[config.mk]
export PLATFORM = ihp-sg13g2
export DESIGN_NAME = pipe_stage_skid
export DESIGN_NICKNAME = d
export VERILOG_FILES = /design/src/rtl/pipe_stage_skid.sv
export SDC_FILE = /design/constraint.sdc
export NUM_CORES = 1
export LEC_CHECK = 0
export BUFFER_PORTS_ARGS = -buffer_cell sg13g2_buf_2
export CORE_MARGIN = 20
export CORE_UTILIZATION = 55
export DETAILED_ROUTE_END_ITERATION = 6
export GPL_ROUTABILITY_DRIVEN = 0
export PLACE_DENSITY_LB_ADDON = 0.12
export SLEW_MARGIN = 15
export SYNTH_ARGS = -nofsm -noshare
export SYNTH_HDL_FRONTEND = slang
export SYNTH_SLANG_ARGS = --single-unit
[constraint.sdc]
create_clock -name clk_i -period 1.5 [get_ports clk_i]
set_clock_uncertainty 0.1 [all_clocks]
set_input_delay 0.3 -clock clk_i [delete_from_list [all_inputs] [get_ports clk_i]]
set_output_delay 0.3 -clock clk_i [all_outputs]
set_load 0.01 [all_outputs]
[src/rtl/pipe_stage_skid.sv]
// Valid/ready pipeline stage register with optional 2-entry skid buffer,
// flush-to-bubble and a saturating stall counter. Empty slots present all-zero payload.
module pipe_stage_skid #(
  parameter int unsigned ADDR_W = 32,
  parameter int unsigned DATA_W = 32,
  parameter int unsigned SKID   = 1,
  parameter int unsigned CNT_W  = 16
) (
  input  logic              clk_i,
  input  logic              rst_i,
  input  logic              flush_i,
  input  logic              in_valid_i,
  output logic              in_ready_o,
  input  logic [ADDR_W-1:0] in_addr_i,
  input  logic [DATA_W-1:0] in_data_i,
  output logic              out_valid_o,
  input  logic              out_ready_i,
  output logic [ADDR_W-1:0] out_addr_o,
  output logic [DATA_W-1:0] out_data_o,
  output logic [CNT_W-1:0]  stall_cnt_o
);

  localparam logic [1:0] ST_EMPTY = 2'd0;
  localparam logic [1:0] ST_ONE   = 2'd1;
  localparam logic [1:0] ST_TWO   = 2'd2;

  logic [1:0]        state_q, state_d;
  logic [ADDR_W-1:0] main_addr_q, main_addr_d, skid_addr_q, skid_addr_d;
  logic [DATA_W-1:0] main_data_q, main_data_d, skid_data_q, skid_data_d;
  logic              rdy_q;
  logic [CNT_W-1:0]  cnt_q;
  logic              accept, drain;

  assign out_valid_o = (state_q != ST_EMPTY);
  assign out_addr_o  = main_addr_q;
  assign out_data_o  = main_data_q;
  assign stall_cnt_o = cnt_q;

  // With the skid buffer, ready comes straight from a flop so out_ready_i never
  // reaches in_ready_o combinationally; without it, ready looks through to downstream.
  assign in_ready_o = (SKID != 0) ? rdy_q : (!out_valid_o || out_ready_i);

  assign accept = in_valid_i && in_ready_o;
  assign drain  = out_valid_o && out_ready_i;

  always_comb begin
    state_d     = state_q;
    main_addr_d = main_addr_q;
    main_data_d = main_data_q;
    skid_addr_d = skid_addr_q;
    skid_data_d = skid_data_q;
    case (state_q)
      ST_EMPTY: begin
        if (accept) begin
          state_d     = ST_ONE;
          main_addr_d = in_addr_i;
          main_data_d = in_data_i;
        end
      end
      ST_ONE: begin
        if (accept && drain) begin
          main_addr_d = in_addr_i;
          main_data_d = in_data_i;
        end else if (accept) begin
          state_d     = ST_TWO;
          skid_addr_d = in_addr_i;
          skid_data_d = in_data_i;
        end else if (drain) begin
          state_d     = ST_EMPTY;
          main_addr_d = '0;
          main_data_d = '0;
        end
      end
      ST_TWO: begin
        if (drain) begin
          state_d     = ST_ONE;
          main_addr_d = skid_addr_q;
          main_data_d = skid_data_q;
          skid_addr_d = '0;
          skid_data_d = '0;
        end
      end
      default: begin
        state_d     = ST_EMPTY;
        main_addr_d = '0;
        main_data_d = '0;
        skid_addr_d = '0;
        skid_data_d = '0;
      end
    endcase
    if (flush_i) begin
      state_d     = ST_EMPTY;
      main_addr_d = '0;
      main_data_d = '0;
      skid_addr_d = '0;
      skid_data_d = '0;
    end
  end

  always_ff @(posedge clk_i) begin
    if (rst_i) begin
      state_q     <= ST_EMPTY;
      main_addr_q <= '0;
      main_data_q <= '0;
      skid_addr_q <= '0;
      skid_data_q <= '0;
      rdy_q       <= 1'b1;
      cnt_q       <= '0;
    end else begin
      state_q     <= state_d;
      main_addr_q <= main_addr_d;
      main_data_q <= main_data_d;
      skid_addr_q <= skid_addr_d;
      skid_data_q <= skid_data_d;
      rdy_q       <= (state_d != ST_TWO);
      if (out_valid_o && !out_ready_i && (cnt_q != '1))
        cnt_q <= cnt_q + 1'b1;
    end
  end

endmodule

==> flow_metrics.py <==
metrics = {
    "outcome": {
        "outcome": "finished, violations left",
        "violations": "fanout limit",
    },
    "setup_path": {
        "crit_family": "buffers and inverters",
        "timing.rr.start": "in_ready_o$_SDFF_PP1_",
        "critPathBufInv": 3,
        "r2r_slack_ns": 0.16,
        "slowest_stage": "dfrbpq_2",
        "worstPathRequired_ns": 1.10,
        "cp_max_fo": 8,
        "critPathArrivalTime_ns": 0.98,
        "max_stage_delay_ns": 0.22,
        "r2r-end": "skid_data_q[19]$_SDFFE_PP0P_",
        "crit_cells": 4,
        "path_class": "register to output pin",
        "rr_worst_depth": 6,
        "worstSetupEndpointType": "output pin",
        "critPathLaunch": "state_q[0]$_SDFF_PP0_",
        "worst_setup_path_start_kind": "register",
        "endpoint": "out_valid_o",
        "worstPathCellList": "nor2_2 > inv_1 > buf_1 > buf_2",
    },
    "grt": {
        "grt_pass1_vias": 6608,
        "overflow": 0,
        "grt_util_metal2": 0.290,
        "use_metal4": 0,
        "use_metal3": 0.155,
        "antenna_found_initial": 0,
        "grt_pass1_wl_mm": 45.1,
        "track_usage": 0.107,
        "grt_max_degree": 17,
        "top_usage_layer": "Metal2",
    },
    "final_layout": {
        "nNetsFinal": 1180,
        "final_util": 0.792,
        "syn_to_final_growth_pct": 37.3,
        "drive_above_1_share": 0.224,
        "post-route-cell-area_um2": 17000,
        "antenna_cells": 0,
        "final_cells": 1122,
    },
    "pwr": {
        "p_leak_nw": 404,
        "pwr-share-comb": 0.061,
        "p_seq_frac": 0.511,
        "switching_power_mw": 1.82,
        "intPower_mw": 8.88,
        "pwr_density_cell_nw_per_um2": 630,
        "swShare": 0.170,
        "power.share.clock": 0.428,
        "totalPowerFinal_mw": 10.7,
        "ir_worst_vdd_mv": 13.7,
    },
    "yosys": {
        "synth_seq_area_share": 0.583,
        "yosysWarnings": 1,
        "synth_top_cell_by_area": "dfrbpq_1",
        "synth_seq_cells": 147,
        "syn_area_um2": 12400,
        "ys_types": 30,
        "synth_top_area_share": 0.583,
        "syn_inst": 710,
        "syn_avg_cell_area_um2": 17.4,
        "synth_area_leaders": "dfrbpq_1 (58%), a21oi_1 (11%), a22oi_1 (5.7%)",
    },
    "routing": {
        "vias": 6627,
        "dr.pass1.iters": 5,
        "routed_wl_mm": 29.4,
        "wl_metal3_mm": 12.0,
        "antenna_left": 0,
        "avgViaCountPerCell": 5.91,
        "wl_per_cell_um": 26.2,
        "dr_wl_metal4_mm": 1.09,
        "drc_errors": 0,
        "drtIter0Drc": 474,
        "wl_metal2_mm": 16.2,
    },
    "cts": {
        "cts-htree-levels": 5,
        "clk_pin_slew_ns": 0.03,
        "clkLatencyLatePin_ns": 0.37,
        "cts.sinks": 147,
        "numCtsBuffers": 49,
        "clockBufferDepth": 3,
        "postCtsSetupBuffers": 0,
        "cts_tree": "done",
        "cts_hold_buf": 0,
        "cts_root_buf": "buf_8",
    },
    "worst_hold_path": {
        "hold_class": "input port to register",
    },
    "sta": {
        "tightest_slew_ns": 0.315,
        "setup_viol": 0,
        "maxSlewHeadroom": 0.874,
        "final_max_slew_viol_count": 0,
        "final.period_utilization": 0.918,
        "hold_viol": 0,
        "drv_fanout": 1,
        "rsz0062_at_grt": "false",
        "finalCriticalPeriod_ns": 1.38,
        "setup_ws_ns": 0.123,
        "clock.fmax_ghz": 0.726,
    },
    "die": {
        "core-area_um2": 21400,
        "row_count": 38,
        "dieArea_um2": 36100,
        "die_y_um": 190,
        "pin_count": 151,
        "floorplan.initialDensity": 0.576,
        "fp.dieW_um": 190,
        "taps": 0,
    },
    "placed_design": {
        "place_area_um2": 15400,
        "dp_hpwl_mm": 22.7,
        "io_buffers": 150,
        "dp_cells": 1060,
        "pre_cts_ws_ns": -0.00632,
    },
    "run": {
        "drv_cap": 0,
    },
}
[synth_stat cells (all sizes together)]
cell    count
nand3b      3
inv        10
nor3       11
and4        2
dfrbpq    147
a21o        2
nor2       14
o21ai      66
a22oi      65
nand4       5
nor4        5
nand2b      2
or4         1
or3         3
mux2        4
a221oi      3
nand3      70
and2        2
tiehi       1
or2         1
buf        73
nor2b       5
a21oi     146
nand2      69
[worst min-delay path by stage]
| stage | startpoint | end | slack (ns) | depth (start not counted) |
|---|---|---|---|---|
| after floorplan | skid_addr_q[0]$_SDFFE_PP0P_ | skid_addr_q[0]$_SDFFE_PP0P_ | 0.17 | 2 |
| after global placement | skid_addr_q[24]$_SDFFE_PP0P_ | skid_addr_q[24]$_SDFFE_PP0P_ | 0.18 | 2 |
| after detailed placement | skid_addr_q[8]$_SDFFE_PP0P_ | skid_addr_q[8]$_SDFFE_PP0P_ | 0.19 | 2 |
| after CTS | in_addr_i[17] | skid_addr_q[17]$_SDFFE_PP0P_ | 0.003 | 3 |
| after global routing | in_addr_i[7] | skid_addr_q[7]$_SDFFE_PP0P_ | 0.003 | 3 |
| final | in_addr_i[13] | skid_addr_q[13]$_SDFFE_PP0P_ | 0.02 | 3 |
[repair_timing]
item / 4_1_cts / 5_1_grt
pin swaps: 0 / 1
gates resized for setup: 1 / 5
endpoints found under the setup margin: 1 / 20
[logic make-up after synthesis]
| kind of cell | Yosys count | synth area share |
|---|---|---|
| AO/OA/AOI/OAI | 282 | 0.218 |
| buffers and inverters | 83 | 0.0552 |
| flip-flops | 147 | 0.583 |
| multiplexers | 4 | 0.00587 |
| other | 1 | 0.000587 |
| AND/OR/NAND/NOR | 193 | 0.137 |
[metal layers]
| layer | up-vias | part of all wire |
|---|---|---|
| Metal1 | 3364 | - |
| Metal2 | 3040 | 0.55 |
| Metal3 | 223 | 0.41 |
| Metal4 | 0 | 0.037 |
| Metal5 | - | 0 |
[flip-flops by register name, summed over array words and instances, names as in the netlist]
| signal | flops |
|---|---|
| in_ready_o | 1 |
| out_addr_o | 32 |
| out_data_o | 32 |
| skid_addr_q | 32 |
| skid_data_q | 32 |
| stall_cnt_o | 16 |
| state_q | 2 |
[layout make-up]
type | count | area (um^2)
Sequential cell | 147 | 7200
Multi-Input combinational cell | 479 | 4470
Fill cell | 854 | 4470
Timing Repair Buffer | 277 | 2600
Clock buffer | 49 | 1500
Tie cell | 147 | 1070
Clock inverter | 13 | 70.8
Inverter | 10 | 54.4
[power by group through the flow]
stage	Clock, mW	Sequential, mW	Combinational [mW]
2_1_floorplan	0	5.52	0.294
3_3_place_gp	0	5.51	0.613
3_5_place_dp	0	5.51	0.630
4_1_cts	4.60	5.47	0.637
5_1_grt	4.78	5.47	0.711
6_report	4.58	5.47	0.651
[cell usage in the layout, fill, tap and decap left out, types with 3 or more instances in the layout]
cell type and n:
nor4_1 3, nand2_1 69, dfrbpq_1 145, buf_1 83, nor2_1 12, buf_2 174
o21ai_1 66, a22oi_1 65, buf_16 16, nor3_1 9, tiehi 147, mux2_1 4
inv_1 23, a221oi_1 3, nand4_1 5, buf_8 47, nand3b_1 3, a21oi_1 146
buf_4 6, or3_1 3, nor2b_1 5, nand3_1 70
[worst register-to-register path: stages, from the launching register on]
cell,delay [ns]
dfrbpq_1,0.23
nand3b_1,0.16
a21oi_1,0.13
buf_2,0.16
buf_1,0.21
nand3_1,0.14
a21oi_1,0.09
[through the flow]
step | TNS (ns) | hold WS, ns
detailed placement | -0.0105 | 0.187
floorplan | 0 | 0.173
global placement | 0 | 0.181
finish | 0 | 0.0246
CTS | 0 | 0.00257
global route | 0 | 0.00269
No activity file was read; power rests on OpenSTA's default activity.
